==> config.mk <==
export PLATFORM = ihp-sg13g2
export DESIGN_NAME = ir_queue
export DESIGN_NICKNAME = d
export VERILOG_FILES = /design/src/rtl/ir_pkg.sv /design/src/rtl/ir_ptr.sv /design/src/rtl/ir_queue.sv
export SDC_FILE = /design/constraint.sdc
export NUM_CORES = 1
export LEC_CHECK = 0
export BUFFER_PORTS_ARGS = -buffer_cell sg13g2_buf_2
export CAP_MARGIN = 20
export CORE_AREA = 20 20 138 141
export CTS_CLUSTER_DIAMETER = 40
export DETAILED_ROUTE_END_ITERATION = 8
export DIE_AREA = 0 0 158 161
export SLEW_MARGIN = 40
export SYNTH_ARGS = -nofsm -noshare
export SYNTH_HDL_FRONTEND = slang
export SYNTH_SLANG_ARGS = --single-unit
==> constraint.sdc <==
create_clock -name clk -period 3.3 [get_ports clk]
set_clock_uncertainty 0.15 [all_clocks]
set_input_delay 0.33 -clock clk [delete_from_list [all_inputs] [get_ports clk]]
set_output_delay 0.33 -clock clk [all_outputs]
set_load 0.1 [all_outputs]
==> src/rtl/ir_pkg.sv <==
// Shared instruction-queue types and default sizing used by fetch, queue and decode.
package ir_pkg;
  localparam int unsigned INS_W_DEF = 16;
  localparam int unsigned DEPTH_DEF = 4;

  typedef logic [INS_W_DEF-1:0] ins_t;
endpackage

==> src/rtl/ir_ptr.sv <==
// Wrapping log2(DEPTH)-bit queue pointer; clr has priority over inc.
module ir_ptr
  import ir_pkg::*;
#(
  parameter int unsigned PTR_W = 2
) (
  input  logic             clk,
  input  logic             rst,
  input  logic             inc,
  input  logic             clr,
  output logic [PTR_W-1:0] ptr
);

  logic [PTR_W-1:0] r_ptr;

  always_ff @(posedge clk or posedge rst) begin
    if (rst) begin
      r_ptr <= '0;
    end else if (clr) begin
      r_ptr <= '0;
    end else if (inc) begin
      r_ptr <= r_ptr + PTR_W'(1);
    end
  end

  assign ptr = r_ptr;

endmodule

==> src/rtl/ir_queue.sv <==
// DEPTH-entry instruction FIFO between fetch and decode with valid/ready on both sides.
// Optional flush port enabled by defining IR_FLUSH_EN.
module ir_queue
  import ir_pkg::*;
#(
  parameter int unsigned INS_W = INS_W_DEF,
  parameter int unsigned DEPTH = DEPTH_DEF,
  parameter int unsigned CNT_W = $clog2(DEPTH + 1)
) (
  input  logic             clk,
  input  logic             rst,
  input  logic [INS_W-1:0] ins,
  input  logic             in_valid,
  output logic             in_ready,
  output logic [INS_W-1:0] ir_out,
  output logic             out_valid,
  input  logic             out_ready,
`ifdef IR_FLUSH_EN
  input  logic             flush,
`endif
  output logic [CNT_W-1:0] count
);

  localparam int unsigned PTR_W = $clog2(DEPTH);

  generate
    if (DEPTH < 2 || (DEPTH & (DEPTH - 1)) != 0) begin : g_bad_depth
      $error("ir_queue: DEPTH must be a power of two and at least 2");
    end
  endgenerate

  logic [INS_W-1:0] r_mem [DEPTH];
  logic [CNT_W-1:0] r_count;
  logic [PTR_W-1:0] w_wr_ptr;
  logic [PTR_W-1:0] w_rd_ptr;
  logic             w_flush;
  logic             w_in_ready;
  logic             w_out_valid;
  logic             w_push;
  logic             w_pop;

`ifdef IR_FLUSH_EN
  assign w_flush = flush;
`else
  assign w_flush = 1'b0;
`endif

  // Full refuses a push even when a pop happens in the same cycle (no fall-through).
  assign w_in_ready  = (r_count != CNT_W'(DEPTH));
  assign w_out_valid = (r_count != '0);
  assign w_push      = in_valid && w_in_ready && !w_flush;
  assign w_pop       = w_out_valid && out_ready && !w_flush;

  ir_ptr #(.PTR_W(PTR_W)) u_wr_ptr (
    .clk (clk),
    .rst (rst),
    .inc (w_push),
    .clr (w_flush),
    .ptr (w_wr_ptr)
  );

  ir_ptr #(.PTR_W(PTR_W)) u_rd_ptr (
    .clk (clk),
    .rst (rst),
    .inc (w_pop),
    .clr (w_flush),
    .ptr (w_rd_ptr)
  );

  always_ff @(posedge clk or posedge rst) begin
    if (rst) begin
      r_count <= '0;
    end else if (w_flush) begin
      r_count <= '0;
    end else if (w_push && !w_pop) begin
      r_count <= r_count + CNT_W'(1);
    end else if (w_pop && !w_push) begin
      r_count <= r_count - CNT_W'(1);
    end
  end

  // Storage is intentionally not reset; occupancy is tracked by count and pointers.
  always_ff @(posedge clk) begin
    if (w_push) begin
      r_mem[w_wr_ptr] <= ins;
    end
  end

  assign in_ready  = w_in_ready;
  assign out_valid = w_out_valid;
  assign ir_out    = w_out_valid ? r_mem[w_rd_ptr] : '0;
  assign count     = r_count;

endmodule

==> impl_metrics.yaml, run 1 <==
logic_synthesis:
  syn_inst: 221
  synth_area_per_cell_um2: 27.4
  syn-cell-area_um2: 6060
  synth_area_leaders: "dfrbpq_1 (57%), mux2_1 (15%), mux4_1 (10%), mux2_2 (4.9%), nor2b_1 (2.8%)"
  ys_ff_latch: 71
  yosysSeqAreaShare_pct: 57.4
  synth_top_area_share_pct: 57.4
  synth_top_cell_by_area: "dfrbpq_1"
  synth_cell_types: 26
  yosysWarnings: 1
timing:
  rsz0062_at_grt: "false"
  setup_viol: 0
  fin_crit_sh_pct: 65.3
  worst_slew_pin_slew_ps: 529
  fin_tns_setup_ps: 0
  timing.slew.headroom_pct: 78.9
  fmax_mhz: 464
  slew_viol_final: 0
  drv_fanout: 1
  layout_min_cycle_time_ps: 2160
  hold_violations: 0
  whs_ps: 61.5
drt:
  drt_iter0_drc: 55
  wirelength_um: 9480
  vias: 1926
  via_per_inst: 5.44
  wl_per_cell_um: 26.8
  wl_metal2_um: 5250
  drc: 0
  dr.pass1.iters: 4
  wl_metal4_um: 54
  metal3_wirelength_um: 4170
  drt.antenna.violating_nets: 0
placement:
  portBuffers: 40
  place_hpwl_um: 6980
  gp_congestion: 0.475
  placed_cells: 328
final_layout:
  diodes: 0
  nets: 367
  instances_no_fill: 354
  nFillCells: 738
  area_delta_synth_final_pct: 19.4
  drive_above_1_share_pct: 22.0
critical_path:
  r2r_end: "r_mem[1][9]"
  crit_fanout: 8
  r2r-start: "count[0]"
  crit_chain: "buf_1 > mux4_1 > nor2b_1 > buf_2"
  crit_path_top_delay_cell: "buf_1"
  required_ps: 2820
  crit_start: "u_rd_ptr.ptr[0]"
  max_stage_delay_ps: 360
  endpoint_kind: "primary output"
  cp_top_family: "buffers and inverters"
  r2r_slack_ps: 1540
  rr_worst_depth: 6
  critPathBufInv: 2
  start_kind: "flop"
  worst_ep_arrival_time_ps: 1680
  path_class: "reg2out"
run_status:
  status: "finished with violations"
  violations: "max-fanout violations"
hold_path:
  hold_depth: 2
  worstHoldEndpoint: "r_mem[3][10]"
  min-delay-path-class: "in2reg"
  worstHoldStart: "ins[10]"
die:
  dieWidth_um: 158
  io_pins: 41
  nWellTaps: 0
  die_h_um: 161
  die_area_um2: 25400
  rows: 31
  core_um2: 13800
  start_util_pct: 43.9
clock_tree:
  cts_root_buffer: "buf_4"
  numCtsBuffers: 17
  h-tree-depth: 4
  cts_buffer_depth: 2
  clock-sinks: 71
  insertion_delay_ps: 330
  cts_hold_buf: 0
  cts_tree: "done"
  cts_setup_buffers: 0
  clkSlewWorstSetupHoldPaths_ps: 30
  cts_resized: 0
run:
  maxCapViolations: 0
grt:
  gr-usage-all-layers_pct: 5.37
  overflow: 0
  grt_pass1_vias: 2192
  grt_max_degree: 17
  antenna_found_initial: 0
  grt_pass1_wl_um: 14600
==> synth_stat cells (all sizes together) <==
master and instances:
o21ai 3, nor2b 19, a21o 1, or2 1, inv 4, mux2 65, nand3 2, nand2 3
a21oi 3, nand4 1, tiehi 1, nor2 2, a221oi 1, xnor2 4, dfrbpq 71, mux4 16
nand2b 3, and4 1, buf 14, nor3 6
==> metal layers <==
metal	share of wire, %	track usage (%)	vias up
Metal5	0.074	0	-
Metal2	55	13.3	834
Metal4	0.57	0	2
Metal3	44	8.60	16
Metal1	-	-	1074
==> state kept, by name (all words and copies together) (netlist names) <==
signal / count
u_rd_ptr.ptr: 2
count: 3
r_mem: 64
u_wr_ptr.ptr: 2
==> cell type report <==
| type | instances | area, um2 | area share (%) |
|---|---|---|---|
| timing repair buffer | 58 | 494 | 6.82 |
| clock inverter | 9 | 49.0 | 0.677 |
| multi-input combinational | 131 | 2340 | 32.3 |
| tie | 64 | 464 | 6.42 |
| clock buffer | 17 | 392 | 5.42 |
| inverter | 4 | 21.8 | 0.301 |
| sequential | 71 | 3480 | 48.1 |
==> logic make-up (layout without fill, tap and decap cells) <==
kind of cell	Yosys count	in the layout	share of synthesized area, %
other	1	64	0.120
AO/OA/AOI/OAI	8	8	1.35
buffers and inverters	18	88	3.89
AND/OR/NAND/NOR	38	38	6.26
flip-flops	71	71	57.4
XOR/XNOR	4	4	0.959
multiplexers	81	81	30.0
==> placed cells by master (no fill, tap or decap) <==
| cell type | instances |
|---|---|
| buf_8 | 16 |
| nand3_1 | 2 |
| or2_2 | 1 |
| xnor2_1 | 4 |
| buf_2 | 40 |
| nor2b_1 | 19 |
| buf_1 | 18 |
| mux4_1 | 16 |
| nand2_1 | 3 |
| inv_1 | 13 |
| nand2b_2 | 1 |
| nor2_1 | 2 |
| o21ai_1 | 3 |
| buf_4 | 1 |
| nand4_1 | 1 |
| nor3_2 | 4 |
| dfrbpq_1 | 71 |
| nand2b_1 | 2 |
| a21oi_1 | 3 |
| a21o_1 | 1 |
| and4_1 | 1 |
| a221oi_1 | 1 |
| mux2_2 | 15 |
| mux2_1 | 50 |
| nor3_1 | 2 |
| tiehi | 64 |
==> through the flow <==
step | utilization (%) | setup slack [ps] | instance area, um2
final | 52.5 | 1140 | 7230
after global routing | 52.5 | 1050 | 7230
after CTS | 52.5 | 1100 | 7230
after detailed placement | 49.3 | 1410 | 6790
after global placement | 49.3 | 1420 | 6790
after floorplan | - | 1260 | 6510
==> worst max path at each step <==
stage | endpoint | slack [ps] | cells after the start
after global placement | r_mem[0][2] | 1420 | 6
after floorplan | r_mem[3][10] | 1260 | 7
after global routing | ir_out[5] | 1050 | 4
final | ir_out[5] | 1140 | 4
after CTS | ir_out[5] | 1100 | 4
after detailed placement | r_mem[1][9] | 1410 | 6
Power of run 1 is left out: the tool's default activity adds up to more than one toggle a clock period on the data nets, which glitch-free logic cannot reach.
==> inputs of run 2 (changes only) <==
- clock period: 3.3 -> 2.2 ns (I/O delays scaled with it)
==> run 2 against run 1 <==
The run still ends with max-fanout violations unresolved. First-iteration DRC count up 7.3%. Global-route usage is 0.20 points higher. Sequential share of layout area shrank 1.9 points. Count of clock-buffer cells in the layout stayed put. Critical path type unchanged. Highest routed layer is now Metal4.
==> impl_metrics.yaml, run 2 (synthesis gave the netlist of run 1 again) <==
grt:
  grt_max_degree: 17
  antenna_found_initial: 0
  gr-usage-all-layers_pct: 5.57
  grt_util_metal4_pct: 0
  metal3_usage_pct: 9.32
  grt_pass1_vias: 2361
  grt_pass1_wl_um: 15500
  metal2_usage_pct: 13.3
  grt_busiest_layer: "Metal2"
  overflow: 0
clock_tree:
  h-tree-depth: 4
  cts_buffer_depth: 2
  cts_root_buffer: "buf_4"
  cts_tree: "done"
  insertion_delay_ps: 330
  clkSlewWorstSetupHoldPaths_ps: 30
  cts_resized: 0
  numCtsBuffers: 17
  clock-sinks: 71
die:
  start_util_pct: 43.9
  die_area_um2: 25400
  dieWidth_um: 158
  rows: 31
  io_pins: 41
  core_um2: 13800
  nWellTaps: 0
  die_h_um: 161
drt:
  drt.antenna.violating_nets: 0
  wl_per_cell_um: 25.9
  drt_iter0_drc: 59
  wirelength_um: 9660
  drc: 0
  vias: 2060
  via_per_inst: 5.52
  dr.pass1.iters: 4
critical_path:
  crit_fanout: 8
  required_ps: 1830
  r2r-start: "count[1]"
  start_kind: "flop"
  r2r_end: "r_mem[3][8]"
  max_stage_delay_ps: 400
  crit_path_top_delay_cell: "dfrbpq_1"
  crit_chain: "buf_4 > mux4_1 > nor2b_1 > buf_2"
  path_class: "reg2out"
  rr_worst_depth: 6
  endpoint_kind: "primary output"
  worst_ep_arrival_time_ps: 1530
  r2r_slack_ps: 510
timing:
  whs_ps: 41.9
  setup_viol: 0
  slew_viol_final: 0
  layout_min_cycle_time_ps: 1900
  fin_tns_setup_ps: 0
  fin_crit_sh_pct: 86.4
  timing.slew.headroom_pct: 77.2
  worst_slew_pin_slew_ps: 572
  hold_violations: 0
  fmax_mhz: 526
  rsz0062_at_grt: "false"
  drv_fanout: 1
final_layout:
  diodes: 0
  instances_no_fill: 373
  design_area_um2: 7530
  final_cell_mix: "dfrbpq_1 (71), tiehi (64), mux2_1 (50), buf_2 (43), nor2b_1 (19)"
  nFillCells: 738
  final_common_cell: "dfrbpq_1"
  largest_reg_flops: 64
  largest-register: "r_mem"
  area_delta_synth_final_pct: 24.3
  drive_above_1_share_pct: 22.0
  nets: 386
run:
  maxCapViolations: 0
hold_path:
  hold_depth: 4
  worstHoldEndpoint: "count[1]"
  min-delay-path-class: "in2reg"
  worstHoldStart: "out_ready"
run_status:
  status: "finished with violations"
  violations: "max-fanout violations"
placement:
  gp_congestion: 0.473
  place_hpwl_um: 7050
  portBuffers: 40
  placed_area_um2: 6830
  placed_cells: 331
-- run 2: what timing repair did --
action | CTS | global route
hold buffers | 16 | 0
setup buffers | 0 | 0
endpoints found under the hold margin | 64 | 0
-- run 2: how the worst max path moves through the flow --
stage	endpoint	cells after the start	slack (ps)	startpoint
finish	ir_out[11]	4	300	u_rd_ptr.ptr[0]
global route	ir_out[1]	4	200	u_rd_ptr.ptr[0]
CTS	ir_out[11]	4	270	u_rd_ptr.ptr[0]
detailed placement	r_mem[3][8]	6	500	count[1]
global placement	r_mem[3][8]	6	490	count[1]
floorplan	r_mem[3][10]	7	160	count[0]
-- run 2: critical path: cells and delay by family, from the launching register on --
family / cells / cell delay (ps)
buffers and inverters: 2 / 470
flip-flops: 1 / 400
multiplexers: 1 / 250
AND/OR/NAND/NOR: 1 / 80
-- run 2: area by class of cell --
class | instances | area, um2 | share of cell area, %
clock buffers | 17 | 392 | 5.20
clock inverters | 9 | 49.0 | 0.651
flip-flops and latches | 71 | 3480 | 46.2
inverters | 4 | 21.8 | 0.289
tie cells | 64 | 464 | 6.17
multi-input cells | 131 | 2340 | 31.0
repair buffers | 77 | 789 | 10.5
-- run 2: metrics by stage --
step | setup WS (ps) | utilization, %
after detailed placement | 504 | 49.5
final | 300 | 54.6
after floorplan | 163 | -
after global routing | 198 | 54.6
after global placement | 491 | 49.5
after CTS | 274 | 54.6
-- run 2: per-layer routing --
| metal | vias to the layer above | routed length, um |
|---|---|---|
| Metal5 | - | 0 |
| Metal4 | 0 | 2 |
| Metal3 | 2 | 4480 |
| Metal2 | 950 | 5180 |
| Metal1 | 1108 | - |
Power of run 2 is left out for the same reason.
==> inputs of run 3 (changes only) <==
- ABC_AREA: not set -> 1
- CORE_AREA: 20 20 138 141 -> 20 20 141 144
- DIE_AREA: 0 0 158 161 -> 0 0 161 164
==> run 3 against run 2 <==
The flow still finishes with violations (max-fanout violations). Routed wire length increased by 11%. Register-to-register slack improved by 200 ps. Global-route usage increased by 0.22 points. Final area increased by 2.6%. Synthesized cell count increased by 80%. Worst hold slack got worse by 29 ps. Sequential share of layout area decreased by 1.2 points. Count of clock-buffer cells in the layout unchanged. Largest cell class unchanged.
==> impl_metrics.yaml, run 3 <==
run_status:
  status: "finished with violations"
  violations: "max-fanout violations"
critical_path:
  r2r-start: "count[0]"
  required_ps: 1830
  endpoint_kind: "primary output"
  path_class: "reg2out"
  start_kind: "flop"
  endpoint: "ir_out[11]"
  worst_ep_arrival_time_ps: 1550
  crit_fanout: 8
  r2r_slack_ps: 710
  crit_start: "u_rd_ptr.ptr[0]"
  r2r_end: "r_mem[0][11]"
  rr_worst_depth: 5
drt:
  wl_metal4_um: 117
  wl_metal2_um: 5900
  dr.pass1.iters: 4
  drc: 0
  drt_iter0_drc: 120
  metal3_wirelength_um: 4680
  vias: 2840
  wirelength_um: 10700
  drt.antenna.violating_nets: 0
  highest_layer: "Metal4"
  via_per_inst: 5.17
  wl_per_cell_um: 19.5
timing:
  setup_viol: 0
  fin_tns_setup_ps: 0
  timing.slew.headroom_pct: 86.0
  slew_viol_final: 0
  layout_min_cycle_time_ps: 1920
  drv_fanout: 1
  fin_crit_sh_pct: 87.1
  setup_slack_ps: 284
  rsz0062_at_grt: "false"
  hold_violations: 0
  fmax_mhz: 522
  worst_slew_pin_slew_ps: 351
final_layout:
  nFillCells: 855
  final_cell_mix: "o21ai_1 (81), nand2_1 (79), dfrbpq_1 (71), tiehi (64), inv_1 (48)"
  diodes: 0
  final_common_cell: "o21ai_1"
  largest-register: "r_mem"
  instances_no_fill: 549
  design_area_um2: 7730
  largest_reg_flops: 64
  nets: 562
  drive_above_1_share_pct: 11.5
  area_delta_synth_final_pct: 21.1
logic_synthesis:
  synth_cell_types: 22
  synth_top_cell_by_area: "dfrbpq_1"
  synth_commonest_cells: "o21ai_1 (81), nand2_1 (79), dfrbpq_1 (71)"
  yosysWarnings: 1
  synth_area_leaders: "dfrbpq_1 (55%), o21ai_1 (12%), nand2_1 (9.0%), a21oi_1 (4.6%), nand2b_1 (4.6%)"
  yosysSeqAreaShare_pct: 54.5
  synth_top_area_share_pct: 54.5
  syn_inst: 397
  ys_ff_latch: 71
  syn-cell-area_um2: 6380
  yosysMostFrequentCell: "o21ai_1"
  ys.flop_type: "dfrbpq_1"
  synth_area_per_cell_um2: 16.1
die:
  io_pins: 41
  nWellTaps: 0
  rows: 32
  die_h_um: 164
  core_um2: 14600
  die_area_um2: 26400
  dieWidth_um: 161
  start_util_pct: 43.8
placement:
  place_ws_ps: 636
  placed_cells: 506
  portBuffers: 40
  placed_area_um2: 7010
  place_hpwl_um: 8070
  gp_congestion: 0.480
run:
  maxCapViolations: 0
clock_tree:
  numCtsBuffers: 17
  insertion_delay_ps: 330
  clkSlewWorstSetupHoldPaths_ps: 30
  cts_resized: 0
  h-tree-depth: 4
  cts_tree: "done"
  clock-sinks: 71
  cts_root_buffer: "buf_4"
  cts_setup_buffers: 0
  cts_buffer_depth: 2
  cts_hold_buf: 17
grt:
  gr-usage-all-layers_pct: 5.79
  overflow: 0
  grt_pass1_vias: 2981
  grt_pass1_wl_um: 17500
  grt_max_degree: 17
  antenna_found_initial: 0
hold_path:
  hold_depth: 3
  min-delay-path-class: "in2reg"
## run 3: changes by cell type after synthesis, sizes merged, moves of 20 or more
| cell | change |
|---|---|
| a21oi | +30 |
| nand2 | +77 |
| o21ai | +78 |
| nand3 | +20 |
| inv | +36 |
| nand2b | +29 |
| mux2 | -65 |
## run 3: critical path: stages (launching register included)
cell and delay (ps):
dfrbpq_1 240, inv_2 100, buf_2 110, buf_1 140
buf_1 150, a21oi_1 90, o21ai_1 60, a21oi_1 80
buf_2 240
## run 3: how the worst min path moves through the flow
stage / from / endpoint
6_report: out_ready / u_rd_ptr.ptr[0]
5_1_grt: out_ready / u_rd_ptr.ptr[0]
4_1_cts: out_ready / u_rd_ptr.ptr[0]
3_5_place_dp: r_mem[1][10] / r_mem[1][10]
3_3_place_gp: r_mem[0][15] / r_mem[0][15]
2_1_floorplan: r_mem[0][2] / r_mem[0][2]
## run 3: cell type report
type | count | area [um2] | area share [%]
Tie cell | 64 | 464 | 6.01
Multi-Input combinational cell | 258 | 2240 | 29.0
Inverter | 40 | 220 | 2.84
Clock inverter | 9 | 49.0 | 0.634
Clock buffer | 17 | 392 | 5.07
Sequential cell | 71 | 3480 | 45.0
Timing Repair Buffer | 90 | 882 | 11.4
## run 3: metrics by stage
stage | hold slack (ps) | util (%)
4_1_cts | 12.9 | 53.0
3_3_place_gp | 125 | 48.1
3_5_place_dp | 130 | 48.1
6_report | 12.8 | 53.0
2_1_floorplan | 115 | -
5_1_grt | 22.5 | 53.0
## run 3: per-layer routing
| metal | vias to the layer above | GRT usage, % |
|---|---|---|
| Metal3 | 34 | 9.06 |
| Metal2 | 1226 | 14.9 |
| Metal1 | 1580 | - |
| Metal5 | - | 0 |
| Metal4 | 0 | 0 |
## run 3: cells by family (layout without fill, tap and decap cells)
kind of cell	count (synthesis)	in the layout	share of synthesized area [%]
compound gates	114	114	16.3
xor+xnor	5	5	1.14
buf+inv	67	156	10.2
flops	71	71	54.5
other cells	1	64	0.114
simple gates	139	139	17.7
Power of run 3 is left out for the same reason.
